===== src/rtl/conv_neuron.sv =====
`default_nettype none
// +--------------------------------------------------------------------------+
// | conv_neuron: 4-tap signed MAC, shift, saturate, optional ReLU, 2 stages.  |
// | Revision: 1.0                                                            |
// +--------------------------------------------------------------------------+
module conv_neuron #(
  parameter int DATA_W    = 8,
  parameter int N_TAPS    = 4,
  parameter int OUT_SHIFT = 0,
  parameter int RELU_EN   = 0
) (
  input  logic                               clk,
  input  logic                               rst_n,
  input  logic [N_TAPS*DATA_W-1:0]           kernel,
  input  logic [N_TAPS-1:0][DATA_W-1:0]      pixels,
  output logic [DATA_W-1:0]                  convResult
);

  localparam int PROD_W = 2 * DATA_W;
  localparam int SUM_W  = PROD_W + $clog2(N_TAPS);
  localparam logic signed [SUM_W-1:0] SAT_MAX = SUM_W'(2 ** (DATA_W - 1) - 1);
  localparam logic signed [SUM_W-1:0] SAT_MIN = -SAT_MAX - SUM_W'(1);

  logic [N_TAPS-1:0][PROD_W-1:0] prod;
  logic signed [SUM_W-1:0]       sum;
  logic signed [SUM_W-1:0]       shifted;
  logic signed [DATA_W-1:0]      sat;
  logic [DATA_W-1:0]             result_next;

  always_ff @(posedge clk) begin
    if (!rst_n) begin
      prod <= '0;
    end else begin
      for (int i = 0; i < N_TAPS; i++) begin
        prod[i] <= PROD_W'($signed(kernel[DATA_W*i +: DATA_W]) * $signed(pixels[i]));
      end
    end
  end

  // The sum is wide enough to be exact, so clamping is the only overflow handling.
  always_comb begin
    sum = '0;
    for (int i = 0; i < N_TAPS; i++) begin
      sum = sum + SUM_W'($signed(prod[i]));
    end
    shifted = sum >>> OUT_SHIFT;
    if (shifted > SAT_MAX) begin
      sat = SAT_MAX[DATA_W-1:0];
    end else if (shifted < SAT_MIN) begin
      sat = SAT_MIN[DATA_W-1:0];
    end else begin
      sat = shifted[DATA_W-1:0];
    end
    result_next = (RELU_EN != 0 && sat[DATA_W-1]) ? '0 : sat;
  end

  always_ff @(posedge clk) begin
    if (!rst_n) begin
      convResult <= '0;
    end else begin
      convResult <= result_next;
    end
  end

endmodule
`default_nettype wire


===== config.mk =====
export PLATFORM = ihp-sg13g2
export DESIGN_NAME = conv_neuron
export DESIGN_NICKNAME = d
export VERILOG_FILES = /design/src/rtl/conv_neuron.sv
export SDC_FILE = /design/constraint.sdc
export NUM_CORES = 1
export LEC_CHECK = 0
export BUFFER_PORTS_ARGS = -buffer_cell sg13g2_buf_2
export CAP_MARGIN = 5
export CORE_MARGIN = 17
export CORE_UTILIZATION = 60
export DETAILED_ROUTE_END_ITERATION = 12
export PLACE_DENSITY = 0.76
export SETUP_SLACK_MARGIN = 0.2
export SLEW_MARGIN = 20
export SYNTH_ARGS = -nofsm -noshare
export SYNTH_HDL_FRONTEND = slang
export SYNTH_SLANG_ARGS = --single-unit

===== constraint.sdc =====
create_clock -name clk -period 5.21 [get_ports clk]
set_clock_uncertainty 0.05 [all_clocks]
set_input_delay 0.7815 -clock clk [delete_from_list [all_inputs] [get_ports clk]]
set_output_delay 0.7815 -clock clk [all_outputs]
set_load 0.02 [all_outputs]

Word-level counts from Yosys, hierarchy flattened. Index checks and enable logic that the tools add are counted.

Add/sub/neg operators: 3. $mul: 4. Div/mod/pow operators: 0. Magnitude comparators: 2. Eq/ne operators: 0. Shift operators: 0. Multiplexer cells: 2. Bitwise logic cells: 1. Reduce and logical (&&, ||, !) cells: 1.

Operators by type and width (count): 8-bit by 8-bit multiplier with 16-bit output (4); 17-bit by 16-bit adder with 18-bit output (1); 18-bit by 16-bit adder with 18-bit output (1); 18-bit by 8-bit greater-than comparator with 1-bit output, second input constant (1); 18-bit by 8-bit less-than comparator with 1-bit output, second input constant (1); 16-bit by 16-bit adder with 17-bit output (1); 8-bit two-way mux (1); 7-bit two-way mux (1); 2-bit OR reduction (1); 1-bit NOT (1).

Flip-flop bits (word level): 72. Latch bits: 0. Bits in writable memories: 0. ROM bits: 0. Input bits: 66. Output and inout port bits: 8. Word-level logic and storage cells: 19. Memories: 0.

Longest topological paths before layout. Gate-level depths: netlist of run 1.

Depth in word-level cells: 6. Mapped depth: 23. Depth with buffers taken out: 16.

Worst setup path before layout of run 1. OpenSTA, ideal clock, no wires.

Path type: input to register. Start: input port pixels[29] (netlist bit). End: register prod[62] (netlist bit). Setup time: 123 ps. Data arrival time: 3141 ps. Data required time: 5037 ps. Slack: 1896 ps. Stages on the path: 21. Path buffers: 6. Path through: buf_4 > buf_8 > nand4_1 > o21ai_1 > buf_1 > xnor2_1 > xnor2_1 > buf_8 > a21oi_2 > a221oi_1 > xor2_1 > buf_8 > and2_2 > or4_1 > buf_2 > nor4_1 > nor4_2 > a221oi_1 > a21o_1 > xnor2_1 > nor2_2.

Word-level cells in the longest chain between the ends: 1.

RTL lines: start, declared (RTL line 15) `input logic [N_TAPS-1:0][DATA_W-1:0] pixels,`; 8-bit by 8-bit multiplier with 16-bit output (RTL line 35) `prod[i] <= PROD_W'($signed(kernel[DATA_W*i +: DATA_W]) * $signed(pixels[i]));`; end signal, assigned by index (RTL line 35); end, declared (RTL line 24) `logic [N_TAPS-1:0][PROD_W-1:0] prod;`.

No other way between the ends. A chain may end at the register's enable or synchronous reset.

Worst setup path in the final report of run 1.
Start: input port kernel[27]. End: register prod[62] (netlist bit).

Word-level cells in the longest chain between the ends: 1.

RTL lines: start, declared (RTL line 14) `input logic [N_TAPS*DATA_W-1:0] kernel,`; 8-bit by 8-bit multiplier with 16-bit output (RTL line 35).

No other way between the ends.

==> run metrics, run 1 <==
final hold vios=0; Tot Pwr=5.53 mW; Hold Startpoint=prod[48]; # port buffers=between 70 and 80; Area growth, synth to finish=-0.788%; Worst EP required=between 5000 and 6000 ps; Initial Util=0.607; Hold Crit Class=reg2reg; top-area cell type share of the netlist area=0.173; Synth area leader=xnor2_1; Top FF cell, synth=dfrbpq_1; post-place setup slack=approximately 1100 ps; combined buffer and inverter count along the critical path=3; sw power=between 2 and 2.5 mW; Clock Power Share=0.121; WL final=between 50000 and 60000 microns; hold path depth=3; status=complete, but fails checks; detailed-route via count=between 15000 and 20000; CP startpoint kind=input pin; slowest stage delay, CP=300 ps; r2r setup slk=about 2000 ps; die outline width=between 200 and 300 microns; hold endpoint=convResult[2]; sequential share of power=0.203; CTS buffer count=17; clock buffer depth=2; Worst-path clk slew=approximately 30 ps; fraction of layout instances using a drive strength above 1=0.0483; synth warn=1; Nets=a little under 3000; DR vias/cell=between 6 and 7; FF-to-FF Start=prod[17]; Power per Cell Area=between 150 and 200 mW/mm^2; hpwl dp=roughly 48000 microns; LEAKAGE=roughly 1400 nW; first-pass GRT wire length=approximately 96000 microns; Critical R2R Capture=convResult[6]; syn avg cell area=~11 sq um; Final min period=3790 ps; # diodes=0; Fin Setup TNS=0 ps; VDD IR-drop max=5.32 mV; fin crit share=0.727; Gate power share=0.677; Crit. path cell count=18; crit-path leading delay family=compound AO/OA/AOI/OAI gates; root buf cell=buf_8; gr usage total=0.108; Remaining DRCs=0; vias in the first global route=roughly 17000; Yosys reg bits=about 70; die area=0.0693 sq mm; Syn Std Cell Area=about 0.032 sq mm; commonest non-fill, non-tap cell in the layout=nand2_1; commonest non-fill, non-tap cells in the layout=381 x nand2_1, 376 x xnor2_1, 280 x o21ai_1, 280 x nor2_1, 178 x a21oi_1; post-synthesis sequential area ratio=0.112; initial antenna violation count=0; CTS resizes=0; num ports=between 70 and 80; pins over their fanout limit=1; failing checks=max-fanout violations; clk sinks=just over 70; Reg2Reg Depth=16; initial drt markers=1122; cells after synthesis=around 2800; Area contributors post-synth=xnor2_1 17%, dfrbpq_1 11%, nand2_1 8.8%; RSZ-0062 raised after global routing=no; CP max stage cell=o21ai_1; CP arrival=just under 4000 ps; core box area=~0.052 sq mm; final non-filler cell total=2838; Peak Freq=264 MHz; Pint=between 3 and 4 mW; Slew HR=0.785; slack of the critical path=1420 ps; Area after DPL=~0.030 sq mm; Clock Latency Late Sink=around 300 ps; cell area after layout=about 0.031 sq mm; endpoints failing setup=0; clock tree from TritonCTS=built; most frequent CP cell=xnor2_1; Routed Antenna Nets=0; GRT Residual Overflow=0; crit-path cells=buf_2 > buf_1 > buf_1 > a22oi_1 > o21ai_1 > xnor2_1 > xnor2_1 > a21oi_2 > a221oi_1 > xor2_1 > and2_2 > or4_1 > nor4_1 > nor4_2 > a221oi_1 > a21o_1 > xnor2_1 > nor2_2; Worst Setup SP=kernel[27]; Die Ht=between 200 and 300 microns; Yosys cell types=42; Fill cells=~3100; cts hold-fix bufs=0; switching portion of total power=0.451; Avg WL per Cell=20.4 microns; Worst Tran Pin Value=around 540 ps; CP Max Fanout=8; Inst Count DP=between 2000 and 3000; class of the most critical setup path=in2reg; largest net degree at the start of global routing=17; Max H-tree Level=4; max_cap viols=0; Crit. End Element=flop; router iterations before antenna repair=5; Placer Congestion=between 0.5 and 0.6; tap cell count=0; max-slew violations=0; Post CTS Setup Buffer Count=0; row count=60
==> power groups by stage <==
stage / logic, mW / registers, mW / clock network (mW)
after CTS: 3.72 / 1.13 / 0.677
after global placement: 3.55 / 1.13 / 0
after detailed placement: 3.69 / 1.13 / 0
after global routing: 4.15 / 1.14 / 0.699
final: 3.74 / 1.12 / 0.667
after floorplan: 3.23 / 1.09 / 0
==> metal layers <==
metal | vias up | global-route usage | wire length (microns)
Metal5 | - | 0 | 1
Metal4 | 2 | 0.00304 | 3120
Metal3 | 591 | 0.156 | 23300
Metal1 | 9287 | - | -
Metal2 | 7946 | 0.287 | 31600
==> layout make-up <==
class | instances | area (sq um) | area share
multi-input combinational | 2346 | 24100 | 0.772
sequential | 72 | 3530 | 0.113
timing repair buffer | 226 | 1770 | 0.0567
clock buffer | 17 | 749 | 0.0239
inverter | 97 | 532 | 0.0170
tie | 72 | 523 | 0.0167
clock inverter | 8 | 43.5 | 0.00139
==> flip-flops by register name (all words and copies together), names as in the netlist <==
name,count
convResult,8
prod,64
==> per-stage QoR <==
| step | hold slack, ps | utilization |
|---|---|---|
| 4_1_cts | 498 | 0.603 |
| 3_5_place_dp | 481 | 0.587 |
| 6_report | 475 | 0.603 |
| 2_1_floorplan | 411 | - |
| 3_3_place_gp | 469 | 0.587 |
| 5_1_grt | 528 | 0.603 |
==> cell families after synthesis <==
logic type                share of synthesized area
xor gates and xnor gates                      0.235
DFF                                           0.112
buffers and inverters                         0.122
and+or+nand+nor                               0.314
other                                      0.000230
muxes                                        0.0121
AOI/OAI and AO/OA                             0.204
==> worst reg2reg max path, stage by stage, from the launching register on <==
cell	delay, ps
dfrbpq_1	220
xnor2_1	110
xnor2_1	130
xor2_1	230
mux2_1	210
a22oi_1	140
o21ai_1	110
a221oi_1	280
a21o_1	180
a221oi_1	100
nor4_2	290
mux2_1	220
o21ai_1	40
nand3_1	100
xnor2_1	130
o21ai_1	330
a21oi_1	210
==> synth_stat cells (8+ instances only) <==
| cell type | count |
|---|---|
| a21o_1 | 46 |
| a21oi_1 | 178 |
| a221oi_1 | 56 |
| a22oi_1 | 74 |
| and2_1 | 85 |
| and3_1 | 18 |
| buf_1 | 126 |
| buf_2 | 68 |
| buf_4 | 35 |
| buf_8 | 47 |
| dfrbpq_1 | 72 |
| inv_1 | 95 |
| mux2_1 | 21 |
| nand2_1 | 381 |
| nand2_2 | 19 |
| nand2b_1 | 73 |
| nand3_1 | 44 |
| nand3b_1 | 14 |
| nand4_1 | 42 |
| nor2_1 | 280 |
| nor2_2 | 8 |
| nor2b_1 | 49 |
| nor3_1 | 60 |
| nor4_1 | 20 |
| o21ai_1 | 280 |
| or2_1 | 51 |
| or3_1 | 9 |
| xnor2_1 | 376 |
| xor2_1 | 135 |
==> how the worst max path moves through the flow <==
| stage | endpoint | slack [ps] |
|---|---|---|
| finish | prod[62] | 1420 |
| floorplan | prod[62] | 1900 |
| global route | prod[62] | 1120 |
| global placement | prod[62] | 1300 |
| detailed placement | prod[62] | 1150 |
| CTS | prod[62] | 1460 |
Note: power is estimated with default switching activity, not from simulation.
==> run 2, diff against run 1 <==
==> constraint.sdc (replaced) <==
create_clock -name clk -period 3.7 [get_ports clk]
set_clock_uncertainty 0.05 [all_clocks]
set_input_delay 0.555 -clock clk [delete_from_list [all_inputs] [get_ports clk]]
set_output_delay 0.555 -clock clk [all_outputs]
set_load 0.02 [all_outputs]
==> run metrics, run 2 (same netlist as run 1, synthesis figures left out) <==
# port buffers=73 (unchanged); Fill cells=3007 (-1.6%); commonest non-fill, non-tap cells in the layout=381 x nand2_1, 376 x xnor2_1, 280 x o21ai_1, 280 x nor2_1, 178 x a21oi_1; router iterations before antenna repair=5 (unchanged); RSZ-0062 raised after global routing=yes; Crit. End Element=flop; max_cap viols=0 (unchanged); endpoints failing setup=0 (unchanged); Slew HR=0.859 (+0.0737); fin crit share=0.891; VDD IR-drop max=14.1 mV (+170%); Peak Freq=about 300 MHz; Die Ht=263 microns (unchanged); Hold Crit Class=in2reg; WL final=57500 microns (-0.78%); CP max stage cell=nor4_2; Tot Pwr=7.81 mW (+41%); Sequential Area=0.00353 sq mm (unchanged); slowest stage delay, CP=260 ps (-40 ps); Routed Antenna Nets=0 (unchanged); WL Metal4=3040 microns (-2.5%); commonest non-fill, non-tap cell in the layout=nand2_1; area of the multi-input gates=0.0241 sq mm (unchanged); crit-path leading delay family=XOR/XNOR gates; Max H-tree Level=4 (unchanged); row count=60 (unchanged); Worst-path clk slew=30 ps (about the same); class of the most critical setup path=in2reg; tap cell count=0 (unchanged); Remaining DRCs=0 (unchanged); gr usage total=0.107 (-0.00110); Initial Util=0.607 (unchanged); cts hold-fix bufs=0 (unchanged); CP arrival=3410 ps (-500 ps); Post CTS Setup Buffer Count=0 (unchanged); core box area=0.0519 sq mm (unchanged); vias in the first global route=16700 (-0.50%); die outline width=263 microns (unchanged); initial antenna violation count=0 (unchanged); clock tree from TritonCTS=built; fraction of layout instances using a drive strength above 1=0.0518 (+0.00351); combined buffer and inverter count along the critical path=3 (unchanged); CTS resizes=0 (unchanged); Worst EP required=3820 ps (-1510 ps); status=complete, but fails checks; WL Metal3=23000 microns (-1.1%); Power per Cell Area=248 mW/mm^2 (+40%); first-pass GRT wire length=94700 microns (-0.93%); Nets=2918 (+0.69%); num ports=74 (unchanged); CTS buffer count=17 (unchanged); failing checks=max-fanout violations; largest reg by FF count=prod; clock buffer depth=2 (unchanged); Avg WL per Cell=20.1 microns (-1.5%); initial drt markers=1305 (+16%); Final min period=3300 ps; r2r setup slk=510 ps (-1470 ps); largest net degree at the start of global routing=17 (unchanged); biggest regs=prod: 64 flops, convResult: 8 flops; hpwl dp=47800 microns (-0.96%); max-slew violations=0 (unchanged); crit-path cells=buf_2 > buf_1 > buf_1 > xnor2_1 > nor2_1 > xor2_1 > xor2_1 > xor2_1 > or3_1 > nand2_1 > xnor2_1 > xor2_1 > a221oi_1 > nor4_2 > nor2_2 > a221oi_1 > a21o_2 > a21oi_1 > nor3_2; Clock Latency Late Sink=300 ps (about the same); wire length on Metal2=31400 microns (-0.38%); Worst Tran Pin Value=354 ps (-185 ps); clk sinks=72 (unchanged); WHS=429 ps (-45.7 ps); CP Max Fanout=8 (unchanged); Placer Congestion=0.501 (-0.79%); # diodes=0 (unchanged); detailed-route via count=17800 (-0.16%); DR vias/cell=6.23 (-0.86%); Area growth, synth to finish=-0.230%; final hold vios=0 (unchanged); die area=0.0693 sq mm (unchanged); pins over their fanout limit=1 (unchanged); Fin Setup TNS=0 ps (unchanged); GRT Residual Overflow=0 (unchanged); LEAKAGE=1410 nW (+0.29%); most frequent CP cell=xor2_1; top sig layer=Metal4; CP startpoint kind=input pin; root buf cell=buf_8; max reg flops=64 (unchanged)
## run 2: changes by cell type in the layout (fill, tap and decap cells not counted)
cell   before  now
buf_4       0    2
buf_2      73   82
buf_1     153  162
## run 2: worst reg2reg max path, delay by kind of cell (launching register included)
| kind | cells | stage delay, ps |
|---|---|---|
| AOI/OAI and AO/OA | 9 | 1500 |
| and+or+nand+nor | 3 | 580 |
| xor gates and xnor gates | 3 | 470 |
| DFF | 1 | 210 |
| muxes | 1 | 210 |
## run 2: where the power goes
part	total [mW]	internal (mW)	switching, mW
clock	0.929	0.653	0.275
combinational	5.31	2.21	3.10
sequential	1.57	1.43	0.139
total	7.81	4.29	3.51
## run 2: area by class of cell
cell class	instances	area share
tie cells	72	0.0166
multi-input cells	2346	0.767
repair buffers	246	0.0619
flip-flops and latches	72	0.112
clock inverters	8	0.00138
clock buffers	17	0.0238
inverters	97	0.0169
## run 2: stage by stage
step                      worst slack (ps)  std cells  utilization  area [sq um]
after floorplan                        612       2867            -         32100
after global placement                 308       2826        0.590         30600
after detailed placement               144       2826        0.590         30600
after CTS                              377       2851        0.605         31400
after global routing                   118       2858        0.606         31500
final                                  403       2858        0.606         31500
## run 2: worst paths after layout
kind                                 start             to  cells after the start
worst max-delay path            pixels[11]       prod[30]                     19
worst min-delay path                 rst_n       prod[58]                      2
worst max register to register    prod[17]  convResult[4]                     16
worst min register to register    prod[15]  convResult[7]                      3
## run 2: routing by layer
metal / vias up / GRT usage
Metal4: 0 / 0.00248
Metal3: 627 / 0.155
Metal2: 7858 / 0.284
Metal5: - / 0
Metal1: 9312 / -
==> run 3, diff against run 2 <==
==> constraint.sdc (replaced) <==
create_clock -name clk -period 3.15 [get_ports clk]
set_clock_uncertainty 0.05 [all_clocks]
set_input_delay 0.4725 -clock clk [delete_from_list [all_inputs] [get_ports clk]]
set_output_delay 0.4725 -clock clk [all_outputs]
set_load 0.02 [all_outputs]
==> run metrics, run 3 (same netlist as run 1, synthesis figures left out) <==
final hold vios=0 (unchanged); Max H-tree Level=4 (unchanged); vias in the first global route=17300 (+3.7%); Final min period=between 2000 and 3000 ps; biggest regs=prod: 64 flops, convResult: 8 flops; Remaining DRCs=0 (unchanged); CP max stage cell=a221oi_1; slack of the critical path=197 ps (-206 ps); combined buffer and inverter count along the critical path=6 (+3); tap cell count=0 (unchanged); WL final=61800 microns (+7.4%); row count=60 (unchanged); Nets=3126 (+7.1%); pins over their fanout limit=1 (unchanged); initial drt markers=1256 (-3.8%); Slew HR=0.853 (-0.00541); initial antenna violation count=0 (unchanged); clk sinks=72 (unchanged); num ports=74 (unchanged); # diodes=0 (unchanged); DR vias/cell=6.12 (-1.7%); GRT Residual Overflow=0 (unchanged); Tot Pwr=9.75 mW (+25%); Worst EP required=3270 ps (-550 ps); commonest non-fill, non-tap cells in the layout=376 x xnor2_1, 373 x nand2_1, 300 x buf_1, 280 x o21ai_1, 275 x nor2_1; root buf cell=buf_8; Routed Antenna Nets=0 (unchanged); slowest stage delay, CP=270 ps (about the same); CP arrival=3070 ps (-340 ps); largest net degree at the start of global routing=17 (unchanged); core box area=0.0519 sq mm (unchanged); LEAKAGE=1290 nW (-8.2%); class of the most critical setup path=in2reg; max_cap viols=0 (unchanged); VDD IR-drop max=15.1 mV (+7.2%); failing checks=max-fanout violations; status=complete, but fails checks; commonest non-fill, non-tap cell in the layout=xnor2_1; first-pass GRT wire length=97600 microns (+3.0%); Peak Freq=approximately 340 MHz; Die Ht=263 microns (unchanged); RSZ-0062 raised after global routing=yes; CTS buffer count=17 (unchanged); die outline width=263 microns (unchanged); Crit. End Element=flop; endpoints failing setup=0 (unchanged); clock tree from TritonCTS=built; crit-path cells=buf_2 > buf_8 > nor2b_2 > nand3_1 > a221oi_1 > buf_2 > nor2_1 > or2_1 > a22oi_1 > a22oi_1 > a221oi_1 > a221oi_1 > buf_2 > nor3_2 > nor4_2 > buf_2 > buf_1 > o21ai_1 > nand3_1 > a21o_2 > and3_1 > nor3_2; Area growth, synth to finish=6.70%; post-place setup slack=-43.8 ps (-188 ps); most frequent CP cell=buf_2; fin crit share=0.937; clock buffer depth=2 (unchanged); gr usage total=0.110 (+0.00321); CP Max Fanout=8 (unchanged); Initial Util=0.607 (unchanged); Clock Latency Late Sink=290 ps (about the same); router iterations before antenna repair=5 (unchanged); max reg flops=64 (unchanged); die area=0.0693 sq mm (unchanged); Hold Crit Class=in2reg; max-slew violations=0 (unchanged); crit-path leading delay family=compound AO/OA/AOI/OAI gates; largest reg by FF count=prod; CP startpoint kind=input pin; Worst-path clk slew=30 ps (about the same); hpwl dp=49500 microns (+3.6%); # port buffers=73 (unchanged); fraction of layout instances using a drive strength above 1=0.0868 (+0.0350); Avg WL per Cell=20.1 microns (+0.14%); Power per Cell Area=290 mW/mm^2 (+17%); Worst Tran Pin Value=368 ps (+13.6 ps); detailed-route via count=18800 (+5.4%); Placer Congestion=0.503 (+0.42%)
run 3: cell count changes in the layout (fill, tap and decap cells not counted), sizes merged:
| cell | change |
|---|---|
| buf | +208 |
run 3: layout make-up:
type	count	area, sq um
clock buffers	17	749
tie cells	72	523
multi-input cells	2346	24400
clock inverters	8	43.5
repair buffers	454	3860
inverters	97	532
fillers	2927	18300
flip-flops and latches	72	3530
run 3: power breakdown:
part / switching, mW / total (mW) / internal (mW)
logic: 3.91 / 6.81 / 2.89
registers: 0.175 / 1.85 / 1.68
clock network: 0.328 / 1.10 / 0.766
run 3: metal layers:
| layer | wire length, microns | up-vias | GRT usage |
|---|---|---|---|
| Metal5 | 50 | - | 0 |
| Metal4 | 4120 | 4 | 0.00310 |
| Metal3 | 24100 | 776 | 0.163 |
| Metal2 | 33500 | 8241 | 0.288 |
| Metal1 | - | 9744 | - |
run 3: repair_timing:
action                                  CTS  global route
setup buffers                             2            98
hold buffers                              0             0
resized for setup                         1           113
pin swaps                                 2           128
endpoints found under the setup margin    7            24
run 3: worst paths after layout:
path | startpoint | to | slack [ps] | depth (start not counted)
max | pixels[8] | prod[30] | 200 | 22
min | rst_n | prod[58] | 340 | 2
max reg2reg | prod[33] | convResult[0] | 290 | 18
min reg2reg | prod[48] | convResult[2] | 490 | 3
run 3: per-stage QoR:
step / cells / hold slack, ps / TNS [ps] / area, sq um / util
global placement: 2941 / 467 / 0 / 31600 / 0.608
detailed placement: 2941 / 476 / -94.6 / 31600 / 0.608
global route: 3066 / 315 / 0 / 33700 / 0.648
CTS: 2968 / 324 / 0 / 32400 / 0.623
finish: 3066 / 339 / 0 / 33700 / 0.648
floorplan: 2867 / 411 / 0 / 32100 / -
